### src/rtl/uart_pkg.sv
// rtl/uart_pkg.sv - shared UART state encoding, frame format constants and parity helper
package uart_pkg;

    typedef enum logic [2:0] {
        ST_IDLE   = 3'd0,
        ST_START  = 3'd1,
        ST_DATA   = 3'd2,
        ST_PARITY = 3'd3,
        ST_STOP   = 3'd4
    } tx_state_e;

    localparam int   DEFAULT_CLK_DIV = 5208;
    localparam int   DATA_BITS       = 8;
    localparam logic START_LEVEL     = 1'b0;
    localparam logic STOP_LEVEL      = 1'b1;

    function automatic logic parity_bit(input logic [DATA_BITS-1:0] data, input logic odd);
        return (^data) ^ odd;
    endfunction

endpackage

### src/rtl/uart_tx_if.sv
// rtl/uart_tx_if.sv - byte request handshake between the loopback controller and uart_tx
interface uart_tx_if;
    logic [7:0] TX_data;
    logic       TX_en;
    logic       TX_status;

    modport master (output TX_data, output TX_en, input TX_status);
    modport slave  (input TX_data, input TX_en, output TX_status);
endinterface

### src/rtl/baud_tick.sv
// rtl/baud_tick.sv - free-running 0..DIV-1 counter with clear; tick is high on the last count
module baud_tick #(
    parameter int DIV = 4
) (
    input  logic sys_clk,
    input  logic sys_rst_n,
    input  logic clr,
    output logic tick
);
    localparam int             W    = (DIV > 1) ? $clog2(DIV) : 1;
    localparam logic [W-1:0]   LAST = W'(DIV - 1);

    logic [W-1:0] cnt_q, cnt_d;

    always_comb begin
        cnt_d = cnt_q + W'(1);
        if (clr || cnt_q == LAST) begin
            cnt_d = '0;
        end
    end

    always_ff @(posedge sys_clk) begin
        if (!sys_rst_n) begin
            cnt_q <= '0;
        end else begin
            cnt_q <= cnt_d;
        end
    end

    assign tick = (cnt_q == LAST);

endmodule

### src/rtl/uart_tx.sv
// rtl/uart_tx.sv - UART frame transmitter: start, 8 data bits LSB first, optional parity, 1-2 stop bits
module uart_tx
    import uart_pkg::*;
#(
    parameter int CLK_DIV    = DEFAULT_CLK_DIV,
    parameter bit PARITY_EN  = 1'b0,
    parameter bit PARITY_ODD = 1'b0,
    parameter int STOP_BITS  = 1
) (
    input  logic        sys_clk,
    input  logic        sys_rst_n,
    uart_tx_if.slave    tx_if,
    output logic        UART_TX
);
    localparam logic [2:0] DATA_LAST = 3'(DATA_BITS - 1);
    localparam logic [2:0] STOP_LAST = 3'(STOP_BITS - 1);

    tx_state_e  state_q, state_d;
    logic [7:0] shift_q, shift_d;
    logic [2:0] bit_cnt_q, bit_cnt_d;
    logic       par_q, par_d;
    logic       line_q, line_d;
    logic       status_q, status_d;
    logic       baud_clr;
    logic       bit_end;

    baud_tick #(.DIV(CLK_DIV)) u_baud (
        .sys_clk   (sys_clk),
        .sys_rst_n (sys_rst_n),
        .clr       (baud_clr),
        .tick      (bit_end)
    );

    always_comb begin
        state_d   = state_q;
        shift_d   = shift_q;
        bit_cnt_d = bit_cnt_q;
        par_d     = par_q;
        baud_clr  = 1'b0;
        case (state_q)
            ST_IDLE: begin
                if (tx_if.TX_en) begin
                    state_d   = ST_START;
                    shift_d   = tx_if.TX_data;
                    bit_cnt_d = '0;
                    par_d     = parity_bit(tx_if.TX_data, PARITY_ODD);
                    baud_clr  = 1'b1;
                end
            end
            ST_START: begin
                if (bit_end) state_d = ST_DATA;
            end
            ST_DATA: begin
                if (bit_end) begin
                    shift_d = {1'b0, shift_q[7:1]};
                    if (bit_cnt_q == DATA_LAST) begin
                        bit_cnt_d = '0;
                        state_d   = PARITY_EN ? ST_PARITY : ST_STOP;
                    end else begin
                        bit_cnt_d = bit_cnt_q + 3'd1;
                    end
                end
            end
            ST_PARITY: begin
                if (bit_end) state_d = ST_STOP;
            end
            ST_STOP: begin
                // bit counter is reused to count stop bits
                if (bit_end) begin
                    if (bit_cnt_q == STOP_LAST) begin
                        bit_cnt_d = '0;
                        state_d   = ST_IDLE;
                    end else begin
                        bit_cnt_d = bit_cnt_q + 3'd1;
                    end
                end
            end
            default: state_d = ST_IDLE;
        endcase

        // outputs are registered from the next state so they switch on the same edge as the FSM
        case (state_d)
            ST_START:  line_d = START_LEVEL;
            ST_DATA:   line_d = shift_d[0];
            ST_PARITY: line_d = par_d;
            default:   line_d = STOP_LEVEL;
        endcase
        status_d = (state_d == ST_IDLE);
    end

    always_ff @(posedge sys_clk) begin
        if (!sys_rst_n) begin
            state_q   <= ST_IDLE;
            shift_q   <= '0;
            bit_cnt_q <= '0;
            par_q     <= 1'b0;
            line_q    <= 1'b1;
            status_q  <= 1'b1;
        end else begin
            state_q   <= state_d;
            shift_q   <= shift_d;
            bit_cnt_q <= bit_cnt_d;
            par_q     <= par_d;
            line_q    <= line_d;
            status_q  <= status_d;
        end
    end

    assign UART_TX         = line_q;
    assign tx_if.TX_status = status_q;

endmodule

### src/flat_wrapper.sv
// flat-port wrapper written by rule: the top's interface ports become plain ports
module uart_tx_flat import uart_pkg::*;
#(
    parameter int CLK_DIV    = DEFAULT_CLK_DIV,
    parameter bit PARITY_EN  = 1'b0,
    parameter bit PARITY_ODD = 1'b0,
    parameter int STOP_BITS  = 1
)
  (sys_clk, sys_rst_n, UART_TX, tx_if_TX_data, tx_if_TX_en, tx_if_TX_status);
  uart_tx_if tx_if_i ();
  input  logic sys_clk;
  input  logic sys_rst_n;
  output logic UART_TX;
  input wire logic [$bits(tx_if_i.TX_data)-1:0] tx_if_TX_data;
  input wire logic [$bits(tx_if_i.TX_en)-1:0] tx_if_TX_en;
  output wire logic [$bits(tx_if_i.TX_status)-1:0] tx_if_TX_status;
  assign tx_if_i.TX_data = tx_if_TX_data;
  assign tx_if_i.TX_en = tx_if_TX_en;
  assign tx_if_TX_status = tx_if_i.TX_status;
  uart_tx #(.CLK_DIV(CLK_DIV), .PARITY_EN(PARITY_EN), .PARITY_ODD(PARITY_ODD), .STOP_BITS(STOP_BITS)) u_core (.sys_clk(sys_clk), .sys_rst_n(sys_rst_n), .tx_if(tx_if_i), .UART_TX(UART_TX));
endmodule
### config.mk
export PLATFORM = ihp-sg13g2
export DESIGN_NAME = uart_tx_flat
export DESIGN_NICKNAME = d
export VERILOG_FILES = /design/src/rtl/uart_pkg.sv /design/src/rtl/uart_tx_if.sv /design/src/rtl/baud_tick.sv /design/src/rtl/uart_tx.sv /design/src/flat_wrapper.sv
export SDC_FILE = /design/constraint.sdc
export NUM_CORES = 1
export LEC_CHECK = 0
export BUFFER_PORTS_ARGS = -buffer_cell sg13g2_buf_2
export CAP_MARGIN = 20
export CORE_MARGIN = 18
export CORE_UTILIZATION = 55
export CTS_BUF_LIST = sg13g2_buf_8
export DETAILED_ROUTE_END_ITERATION = 10
export HOLD_SLACK_MARGIN = 0.1
export PLACE_DENSITY = 0.76
export REMOVE_ABC_BUFFERS = 1
export SLEW_MARGIN = 20
export SYNTH_ARGS = -nofsm -noshare
export SYNTH_HDL_FRONTEND = slang
export SYNTH_HIERARCHICAL = 1
export SYNTH_SLANG_ARGS = --single-unit
### constraint.sdc
create_clock -name sys_clk -period 2.03 [get_ports sys_clk]
set_clock_uncertainty 0.05 [all_clocks]
set_input_delay 0.1015 -clock sys_clk [delete_from_list [all_inputs] [get_ports sys_clk]]
set_output_delay 0.1015 -clock sys_clk [all_outputs]
set_load 0.02 [all_outputs]
---- Word level (Yosys, flattened, before mapping) ----
Index checks and enable logic that the tools add are counted.
word-level totals
  output and inout port bits .............. 2
  input port bits ......................... 11
  flip-flop bits (word level) ............. 30
  word-level logic and storage cells ...... 55
operators by class
  add/sub/neg operators ................... 2
  bitwise operators ....................... 1
  muxes and demuxes ....................... 22
  reduce and logical (&&, ||, !) cells .... 10
  equal/unequal tests ..................... 12
operator list
  operator                                                                  number
  3-bit two-way mux                                                         12
  8-bit two-way mux                                                         2
  8-bit case mux with 2 select lines                                        1
  3-bit case mux with 5 select lines                                        1
  13-bit by 1-bit adder with 13-bit output (second input constant)          1
  13-bit == test (second input constant)                                    1
  3-bit by 2-bit == test with 1-bit output (second input constant)          4
  3-bit logical NOT                                                         3
  3-bit case mux with 3 select lines                                        1
  8-bit XOR reduction                                                       1
  3-bit by 1-bit == test with 1-bit output (second input constant)          2
  3-bit == test (second input constant)                                     2
  1-bit two-way mux                                                         4
  2-bit by 1-bit inequality test with 1-bit output (second input constant)  2
  4-bit AND reduction                                                       1
  3-bit by 1-bit adder with 3-bit output (second input constant)            1
  1-bit case mux with 3 select lines                                        1
  3-bit AND reduction                                                       1
  3-bit nonzero test                                                        1
  2-bit inequality test (second input constant)                             1
  2-bit nonzero test                                                        1
  2-bit OR reduction                                                        1
  1-bit logical OR                                                          1
  1-bit inverter                                                            1

---- Longest topological paths before layout ----
Gate-level depths: netlist of the first run.
  word-level depth ........................ 6
  mapped depth ............................ 8
  mapped depth without buffers ............ 8

---- Cells and area by module ----
Netlist of the first run, hierarchy kept.
by module, submodules not included
  module     cells an instance  instances  area each (um2)
  uart_tx    108                1          1737.9
  baud_tick  69                 1          1172.1

---- Worst setup path before layout of the first run ----
No wires, ideal clock.
  kind .................................... reg-to-reg
  start point ............................. reg u_core.u_baud.cnt_q[1]
  end point ............................... reg u_core.line_q (netlist: u_core/UART_TX)
  cell stages (with the launch flop) ...... 9
  required time ........................... 1.854 ns
  setup slack ............................. 0.318 ns
  arrival ................................. 1.536 ns
  period minus slack after synthesis ...... 1.712 ns
  path through ............................ dfrbpq_1 nand4_1 or4_1 nor2_1 nor2b_1 a22oi_1 a221oi_1 nand2b_1 nand3b_1
on the way
  cells in the longest elaborated chain, start to end .. 5
RTL lines
  item                                                                                                         line             source
  start: declaration                                                                                           baud_tick.sv:13  logic [W-1:0] cnt_q, cnt_d;
  start signal: assignment                                                                                     baud_tick.sv:26  cnt_q <= cnt_d;
  13-bit == test (*)                                                                                           baud_tick.sv:30  assign tick = (cnt_q == LAST);
  named net u_core.bit_end                                                                                     uart_tx.sv:25    logic bit_end;
  3-bit two-way mux (on tied branches)                                                                         --
  3-bit case mux with 5 select lines                                                                           uart_tx.sv:40    case (state_q)
  3-bit by 2-bit == test with 1-bit output / 3-bit by 1-bit == test with 1-bit output (equally long branches)  uart_tx.sv:82    case (state_d)
  1-bit case mux with 3 select lines (*)                                                                       uart_tx.sv:82
  end signal: assignment                                                                                       uart_tx.sv:104   line_q <= line_d;
  end: declaration                                                                                             uart_tx.sv:22    logic line_q, line_d;
The timed path passes the listed nets; every way through them passes the cells marked *. The select of a mux whose other input is x is not followed.
A chain may end at the register's enable or synchronous reset.

---- Worst setup path after layout of the first run ----
Ends and elaborated chain as after synthesis.

==> impl_metrics.env, run 1 <==
export IMPL_antennaDiodeCount=0
export IMPL_synth_area_mux_share_pct=1.247
export IMPL_root_buffer="buf_8"
export IMPL_worstPathArrival_ns=1.64
export IMPL_via_per_inst=5.804
export IMPL_final_seq_area_um2=1470
export IMPL_port_buffer_count=12
export IMPL_multi_input_area_um2=1310
export IMPL_cts_sinks=30
export IMPL_stdcell_count=230
export IMPL_rsz0062_at_grt="false"
export IMPL_critPathMaxFanout=7
export IMPL_track_usage_pct=6.044
export IMPL_final_max_slew_viol_count=0
export IMPL_synthSimpleGateAreaFrac_pct=23.57
export IMPL_cts_resized_gates=0
export IMPL_grt_pass1_vias=1368
export IMPL_core_area_um2=5206
export IMPL_area_growth_pct=18.33
export IMPL_power_per_cell_area_nw_per_um2=409.5
export IMPL_boundaryPins=13
export IMPL_worstReg2RegStart="u_core/u_baud/cnt_q[1]"
export IMPL_clockBufferDepth=2
export IMPL_die_y_um=108.7
export IMPL_rows=19
export IMPL_synth_cell_types=30
export IMPL_ir_drop_mv=1.859
export IMPL_hp_class="in2reg"
export IMPL_avgSynthCellArea_um2=16.44
export IMPL_cp_end_kind="flip-flop"
export IMPL_synth_compound_area_share_pct=10.21
export IMPL_fin_tns_setup_ns=0
export IMPL_cts_reportedPaths_clkPinSlew_ns=0.03
export IMPL_power_leakage_nw=125.1
export IMPL_globalplace_congestion=0.4745
export IMPL_crit_required_ns=2.02
export IMPL_seq_area_frac_synth_pct=50.50
export IMPL_reg2regPathDepth=8
export IMPL_start_util_pct=55.91
export IMPL_r2r_end="u_core/UART_TX"
export IMPL_fin_crit_sh_pct=81.43
export IMPL_crit_type="reg2reg"
export IMPL_max_slew_margin_rel_pct=88.33
export IMPL_min_to="u_core/shift_q[7]"
export IMPL_cts_tree="built"
export IMPL_wl_um=4676
export IMPL_wl_per_cell_um=20.33
export IMPL_ys_warn_count=5
export IMPL_firstDrtPassIters=4
export IMPL_cts_max_level=3
export IMPL_critPathLaunchType="flip-flop"
export IMPL_drc=0
export IMPL_final_cell_mix="dfrbpq_1 (30), tiehi (30), nor2_1 (23), xnor2_1 (19), a21oi_1 (13)"
export IMPL_synth_comb_area_leader="simple AND/OR/NAND/NOR gates"
export IMPL_synthCells=177
export IMPL_syn_area_um2=2910
export IMPL_worst_pin_slew_ns=0.2927
export IMPL_nWellTaps=0
export IMPL_setup_viol=0
export IMPL_max_cap_violations=0
export IMPL_synth_ff_type="dfrbpq_1"
export IMPL_drive_gt1_share_pct=9.565
export IMPL_hp_start="tx_if_TX_data[7]"
export IMPL_final_antenna_net_count=0
export IMPL_grt_overflow_total=0
export IMPL_dieArea_um2=11820
export IMPL_min_path_cells=3
export IMPL_status="complete, no violations"
export IMPL_synth_xor_area_share_pct=9.976
export IMPL_fill_cells=268
export IMPL_max_freq_mhz=604.9
export IMPL_hold_viol=0
export IMPL_synth_seq_cells=30
export IMPL_finalCriticalPeriod_ns=1.653
export IMPL_grt_antenna_before_repair=0
export IMPL_tritoncts_num_buffers=9
export IMPL_dp_final_hpwl_um=3577
export IMPL_vias=1335
export IMPL_clock_latency_ns=0.17
export IMPL_drv_fanout=0
export IMPL_first_iter_violations=59
export IMPL_fin_nets=241
export IMPL_grt_pass1_wl_um=7956
export IMPL_grt_max_degree=9
export IMPL_placed_cells=218
export IMPL_die_w_um=108.7
export IMPL_r2r_setup_slack_ns=0.38
metal layers:
layer	up-vias	wire, um	GRT usage (%)
Metal5	-	0	0
Metal4	0	210	0.08084
Metal3	41	1975	8.831
Metal2	591	2491	16.29
Metal1	703	-	-
stage by stage:
step | hold slack, ns | power [W] | utilization, % | instance area (um2) | setup WS [ns]
after floorplan | 0.1380 | 0.0008862 | - | 3052 | 0.3120
after global placement | 0.2463 | 0.0009094 | 61.55 | 3204 | 0.5154
after detailed placement | 0.2420 | 0.0009135 | 61.55 | 3204 | 0.3707
after CTS | 0.1046 | 0.001419 | 66.16 | 3444 | 0.3645
after global routing | 0.1019 | 0.001453 | 66.16 | 3444 | 0.1542
final | 0.1154 | 0.001410 | 66.16 | 3444 | 0.3769
critical path: stages (launching register included):
cell and delay, ns:
dfrbpq_1 0.22, nand4_1 0.17, or4_1 0.21, nor2_1 0.08, nor2b_1 0.16, a22oi_1 0.21
a221oi_1 0.22, nand2b_1 0.11, nand3b_1 0.09
flip-flops by register name (all words and copies together) (netlist names):
signal and count:
u_core/par_q 1, u_core/tx_if.TX_status 1, u_core/bit_cnt_q 3, u_core/UART_TX 1, u_core/shift_q 8, u_core/u_baud/cnt_q 13, u_core/state_q 3
power by group:
group / internal (W) / total [W] / switching, W
logic: 0.0000336 / 0.0000782 / 0.0000445
clock network: 0.000327 / 0.000500 / 0.000173
registers: 0.000823 / 0.000832 / 0.00000877
synth_stat cells (all sizes together) (2+ instances only):
cell type,number,area (um2)
nand2,12,87.09
nand4,4,43.55
nand2b,3,27.22
inv,10,54.43
nor4,2,21.77
xnor2,19,275.8
o21ai,6,54.43
mux2,2,36.29
a22oi,9,97.64
a21oi,13,117.9
or2,2,18.14
nand3b,4,50.80
nand3,6,54.43
nor2,23,166.9
dfrbpq,30,1470
tiehi,2,14.52
buf,5,61.69
nor2b,7,67.13
nor3,7,63.50
and2,5,45.36
final cells by class:
cell class / count / share of cell area [%]
tie cells: 30 / 6.322
multi-input cells: 130 / 38.04
clock inverters: 2 / 0.3161
repair buffers: 19 / 4.900
flip-flops and latches: 30 / 42.68
clock buffers: 9 / 6.164
inverters: 10 / 1.581
timing repair:
action	4_1_cts	5_1_grt
hold buffers	1	0
setup buffers	0	0
hold endpoints to repair	3	0
how the worst max path moves through the flow:
stage / start / end / slack, ns
floorplan: u_core/u_baud/cnt_q[1] / u_core/UART_TX / 0.31
global route: u_core/u_baud/cnt_q[1] / u_core/UART_TX / 0.15
CTS: u_core/u_baud/cnt_q[1] / u_core/UART_TX / 0.36
finish: u_core/u_baud/cnt_q[1] / u_core/UART_TX / 0.38
global placement: u_core/u_baud/cnt_q[1] / u_core/tx_if.TX_status / 0.52
detailed placement: u_core/u_baud/cnt_q[1] / u_core/UART_TX / 0.37
logic make-up after synthesis:
logic type,after synthesis
XOR/XNOR,20
buffers and inverters,15
AND/OR/NAND/NOR,78
multiplexers,2
AO/OA/AOI/OAI,30
flip-flops,30
other,2
Note: power is estimated with default switching activity, not from simulation.
==> inputs of run 2 (changes only) <==
clock period = 1.6 ns   (was 2.03 ns; I/O delays follow)
==> impl_metrics.env, run 2 (synthesis gave the netlist of run 1 again) <==
export IMPL_p_total_w=0.001782
export IMPL_drive_gt1_share_pct=10.88
export IMPL_crit_buf_inv=1
export IMPL_wl_per_cell_um=19.00
export IMPL_power_per_cell_area_nw_per_um2=502.5
export IMPL_cts_reportedPaths_clkPinSlew_ns=0.02
export IMPL_dp_final_hpwl_um=3316
export IMPL_cts_sinks=30
export IMPL_start_util_pct=55.91
export IMPL_largest_reg_flops=13
export IMPL_cpPeakStageDelay_ns=0.21
export IMPL_hp_class="in2reg"
export IMPL_cp_end_kind="flip-flop"
export IMPL_dpl_cell_area_um2=3211
export IMPL_power_leakage_nw=118.6
export IMPL_max_cap_violations=0
export IMPL_worst_pin_slew_ns=0.2933
export IMPL_first_iter_violations=62
export IMPL_grt_overflow_total=0
export IMPL_vias=1313
export IMPL_fin_crit_sh_pct=92.91
export IMPL_setup_viol=0
export IMPL_ir_drop_mv=3.022
export IMPL_max_freq_mhz=672.7
export IMPL_hold_viol=0
export IMPL_drv_fanout=0
export IMPL_grt_pass1_vias=1266
export IMPL_mostFrequentLayoutCell="tiehi"
export IMPL_globalplace_congestion=0.4750
export IMPL_grt_max_degree=9
export IMPL_via_per_inst=5.494
export IMPL_top_regs="u_core/u_baud/cnt_q (13), u_core/shift_q (8)"
export IMPL_r2r_end="u_core/tx_if.TX_status"
export IMPL_root_buffer="buf_8"
export IMPL_crit_required_ns=1.60
export IMPL_place_ws_ns=0.05021
export IMPL_clockBufferDepth=2
export IMPL_die_y_um=108.7
export IMPL_fin_tns_setup_ns=0
export IMPL_r2r_setup_slack_ns=0.11
export IMPL_die_w_um=108.7
export IMPL_critPathMaxFanout=7
export IMPL_worstPathArrival_ns=1.49
export IMPL_tritoncts_num_buffers=9
export IMPL_wl_metal2_um=2593
export IMPL_max_slew_margin_rel_pct=88.30
export IMPL_crit_family="simple AND/OR/NAND/NOR gates"
export IMPL_final_antenna_net_count=0
export IMPL_fin_area_um2=3547
export IMPL_track_usage_pct=5.725
export IMPL_final_cell_mix="tiehi (30), dfrbpq_1 (29), nor2_1 (21), xnor2_1 (19)"
export IMPL_grt_antenna_before_repair=0
export IMPL_dieArea_um2=11820
export IMPL_drc=0
export IMPL_firstDrtPassIters=5
export IMPL_clock_latency_ns=0.17
export IMPL_core_area_um2=5206
export IMPL_antennaDiodeCount=0
export IMPL_metal4_wirelength_um=94
export IMPL_hp_start="tx_if_TX_data[5]"
export IMPL_final_max_slew_viol_count=0
export IMPL_top_register="u_core/u_baud/cnt_q"
export IMPL_area_growth_pct=21.88
export IMPL_crit_chain="nand4_1 > or4_1 > nor2_2 > buf_2 > nand4_1 > nand3b_1 > a21oi_1 > o21ai_1 > and2_1"
export IMPL_nWellTaps=0
export IMPL_boundaryPins=13
export IMPL_min_path_cells=3
export IMPL_rows=19
export IMPL_crit_type="reg2reg"
export IMPL_grt_pass1_wl_um=7401
export IMPL_cts_max_level=3
export IMPL_fin_nets=250
export IMPL_reg2regPathDepth=9
export IMPL_finalCriticalPeriod_ns=1.487
export IMPL_dr_wl_metal3_um=1852
export IMPL_cts_tree="built"
export IMPL_port_buffer_count=12
export IMPL_critPathLaunchType="flip-flop"
export IMPL_worstReg2RegStart="u_core/u_baud/cnt_q[0]"
export IMPL_setup_slack_ns=0.1134
export IMPL_min_to="u_core/shift_q[5]"
export IMPL_status="complete, no violations"
export IMPL_wl_um=4540
export IMPL_slowest_stage="or4_1"
export IMPL_crit_top_cell="nand4_1"
run 2: worst register-to-register path: stages, from the launching register on:
cell	delay [ns]
dfrbpq_2	0.20
nand4_1	0.13
or4_1	0.21
nor2_2	0.07
buf_2	0.12
nand4_1	0.15
nand3b_1	0.08
a21oi_1	0.12
o21ai_1	0.14
and2_1	0.11
run 2: what timing repair did:
| item | in CTS | in global routing |
|---|---|---|
| resized for setup | 0 | 4 |
| hold buffers | 3 | 1 |
| setup buffers | 0 | 5 |
| setup endpoints to repair | 0 | 11 |
| hold endpoints to repair | 6 | 1 |
run 2: worst max path at each step:
stage / end / slack [ns] / cells past startpoint / startpoint
2_1_floorplan: u_core/UART_TX / -0.12 / 8 / u_core/u_baud/cnt_q[1]
3_3_place_gp: u_core/tx_if.TX_status / 0.12 / 9 / u_core/u_baud/cnt_q[10]
3_5_place_dp: u_core/bit_cnt_q[0] / 0.05 / 9 / u_core/u_baud/cnt_q[1]
4_1_cts: u_core/bit_cnt_q[0] / 0.04 / 9 / u_core/u_baud/cnt_q[1]
5_1_grt: u_core/tx_if.TX_status / -0.04 / 9 / u_core/u_baud/cnt_q[1]
6_report: u_core/tx_if.TX_status / 0.11 / 9 / u_core/u_baud/cnt_q[0]
run 2: area by class of cell:
type,count,area (um2)
fillers,274,1658
repair buffers,28,263.1
flip-flops and latches,30,1471
multi-input cells,130,1317
clock buffers,9,212.3
inverters,10,54.43
clock inverters,2,10.89
tie cells,30,217.7
run 2: report_power, final:
group	switching, W	internal (W)
registers	0.0000110	0.00105
logic	0.0000566	0.0000472
clock network	0.000207	0.000415
total	0.000275	0.00151
run 2: stage by stage:
| stage | util, % | hold slack, ns | cells |
|---|---|---|---|
| after global placement | 61.69 | 0.2384 | 219 |
| after global routing | 68.14 | 0.1060 | 239 |
| after CTS | 66.92 | 0.1012 | 233 |
| after floorplan | - | 0.1165 | 200 |
| final | 68.14 | 0.1002 | 239 |
| after detailed placement | 61.69 | 0.2450 | 219 |
run 2: per-layer routing:
metal   part of all wire [%]  GRT usage (%)
Metal2                    57          15.60
Metal3                    41          8.294
Metal4                   2.1              0
Metal5                     0              0
==> inputs of run 3 (changes only) <==
BUFFER_PORTS_ARGS = default   (was -buffer_cell sg13g2_buf_2)
DONT_BUFFER_PORTS = 1   (was default)
PLACE_DENSITY = 0.73   (was 0.76)
==> impl_metrics.env, run 3 (synthesis gave the netlist of run 1 again) <==
export IMPL_worst_pin_slew_ns=0.2792
export IMPL_worstReg2RegStart="u_core/u_baud/cnt_q[1]"
export IMPL_rsz0062_at_grt="false"
export IMPL_die_y_um=108.7
export IMPL_wl_um=4352
export IMPL_metal4_wirelength_um=72
export IMPL_root_buffer="buf_8"
export IMPL_critPathLaunchType="flip-flop"
export IMPL_cp_end_kind="flip-flop"
export IMPL_place_ws_ns=0.06883
export IMPL_area_growth_pct=19.76
export IMPL_cts_reportedPaths_clkPinSlew_ns=0.03
export IMPL_tritoncts_num_buffers=9
export IMPL_clock_latency_ns=0.17
export IMPL_start_util_pct=55.91
export IMPL_largest_reg_flops=13
export IMPL_die_w_um=108.7
export IMPL_r2r_end="u_core/bit_cnt_q[2]"
export IMPL_first_iter_violations=59
export IMPL_setup_slack_ns=0.08465
export IMPL_track_usage_pct=5.569
export IMPL_max_slew_margin_rel_pct=88.87
export IMPL_top_regs="u_core/u_baud/cnt_q (13), u_core/shift_q (8)"
export IMPL_power_leakage_nw=124.2
export IMPL_dr_wl_metal3_um=1839
export IMPL_dp_final_hpwl_um=3289
export IMPL_crit_required_ns=1.59
export IMPL_hp_start="sys_rst_n"
export IMPL_hold_viol=0
export IMPL_vias=1276
export IMPL_max_freq_mhz=659.9
export IMPL_reg2regPathDepth=9
export IMPL_via_per_inst=5.596
export IMPL_top_register="u_core/u_baud/cnt_q"
export IMPL_power_per_cell_area_nw_per_um2=510.9
export IMPL_r2r_setup_slack_ns=0.08
export IMPL_final_cell_mix="dfrbpq_1 (30), tiehi (30), nor2_1 (22), xnor2_1 (19), a21oi_1 (13)"
export IMPL_max_cap_violations=0
export IMPL_clockBufferDepth=2
export IMPL_finalCriticalPeriod_ns=1.515
export IMPL_min_path_cells=4
export IMPL_boundaryPins=13
export IMPL_drc=0
export IMPL_grt_antenna_before_repair=0
export IMPL_setup_viol=0
export IMPL_critPathMaxFanout=7
export IMPL_fin_crit_sh_pct=94.71
export IMPL_worstPathArrival_ns=1.50
export IMPL_wl_metal2_um=2440
export IMPL_holdWs_ns=0.1729
export IMPL_final_antenna_net_count=0
export IMPL_dieArea_um2=11820
export IMPL_status="complete, no violations"
export IMPL_grt_pass1_wl_um=7228
export IMPL_fill_cells=260
export IMPL_drive_gt1_share_pct=5.263
export IMPL_core_area_um2=5206
export IMPL_grt_overflow_total=0
export IMPL_grt_pass1_vias=1220
export IMPL_drv_fanout=0
export IMPL_antennaDiodeCount=0
export IMPL_cts_max_level=3
export IMPL_wl_per_cell_um=19.09
export IMPL_firstDrtPassIters=4
export IMPL_cts_sinks=30
export IMPL_globalplace_congestion=0.4810
export IMPL_fin_tns_setup_ns=0
export IMPL_cts_tree="built"
export IMPL_grt_max_degree=9
export IMPL_port_buffer_count=0
export IMPL_fin_nets=239
export IMPL_crit_type="reg2reg"
export IMPL_nWellTaps=0
export IMPL_min_to="u_core/u_baud/cnt_q[4]"
export IMPL_hp_class="in2reg"
export IMPL_ir_drop_mv=3.162
export IMPL_rows=19
export IMPL_final_max_slew_viol_count=0
==> run 3: cell types whose count changed in the layout (fill, tap and decap cells not counted), sizes merged <==
cell and change:
buf -16, dlygate4sd3 +5
==> run 3: metrics by stage <==
step	instance area (um2)	total power, W	utilization, %	std cells
after global placement	3110	0.001140	59.74	208
final	3485	0.001781	66.96	228
after floorplan	3052	0.001124	-	200
after CTS	3480	0.001792	66.85	228
after detailed placement	3110	0.001144	59.74	208
after global routing	3485	0.001838	66.96	228
==> run 3: what timing repair did <==
item / in CTS / in global routing
hold buffers: 9 / 0
setup endpoints to repair: 0 / 11
resized for setup: 0 / 2
hold endpoints to repair: 19 / 0
setup buffers: 0 / 0
==> run 3: worst max-delay path, cell delays in order, from the launching register on <==
cell and delay, ns:
dfrbpq_1 0.22, nand4_1 0.15, or4_1 0.19, nor2_1 0.09
buf_2 0.13, mux2_1 0.11, a22oi_1 0.07, nor3_1 0.16
nand3b_1 0.12, a21oi_1 0.09
==> run 3: layout make-up <==
type / instances / area, um2 / share of cell area, %
Tie cell: 30 / 217.7 / 6.247
Clock inverter: 2 / 10.89 / 0.3123
Clock buffer: 9 / 212.3 / 6.091
Sequential cell: 30 / 1470 / 42.17
Inverter: 10 / 54.43 / 1.562
Multi-Input combinational cell: 130 / 1314 / 37.69
Timing Repair Buffer: 17 / 206.8 / 5.934
==> run 3: worst max path at each step <==
stage | start | to | slack, ns | cells past startpoint
after floorplan | u_core/u_baud/cnt_q[1] | u_core/UART_TX | -0.12 | 8
after global placement | u_core/u_baud/cnt_q[10] | u_core/bit_cnt_q[0] | 0.12 | 9
after detailed placement | u_core/u_baud/cnt_q[1] | u_core/shift_q[5] | 0.07 | 8
after CTS | u_core/u_baud/cnt_q[1] | u_core/tx_if.TX_status | 0.06 | 9
after global routing | u_core/u_baud/cnt_q[1] | u_core/bit_cnt_q[2] | 0.002 | 9
final | u_core/u_baud/cnt_q[1] | u_core/bit_cnt_q[2] | 0.08 | 9
==> run 3: power breakdown <==
group          total [W]  internal (W)  switching, W
registers        0.00106       0.00104     0.0000136
clock network   0.000628      0.000415      0.000213
logic          0.0000942     0.0000460     0.0000482
==> run 3: routing by layer <==
layer | GRT usage (%) | up-vias | part of all wire, %
Metal1 | - | 699 | -
Metal2 | 14.71 | 563 | 56
Metal5 | 0 | - | 0
Metal3 | 8.413 | 14 | 42
Metal4 | 0 | 0 | 1.7
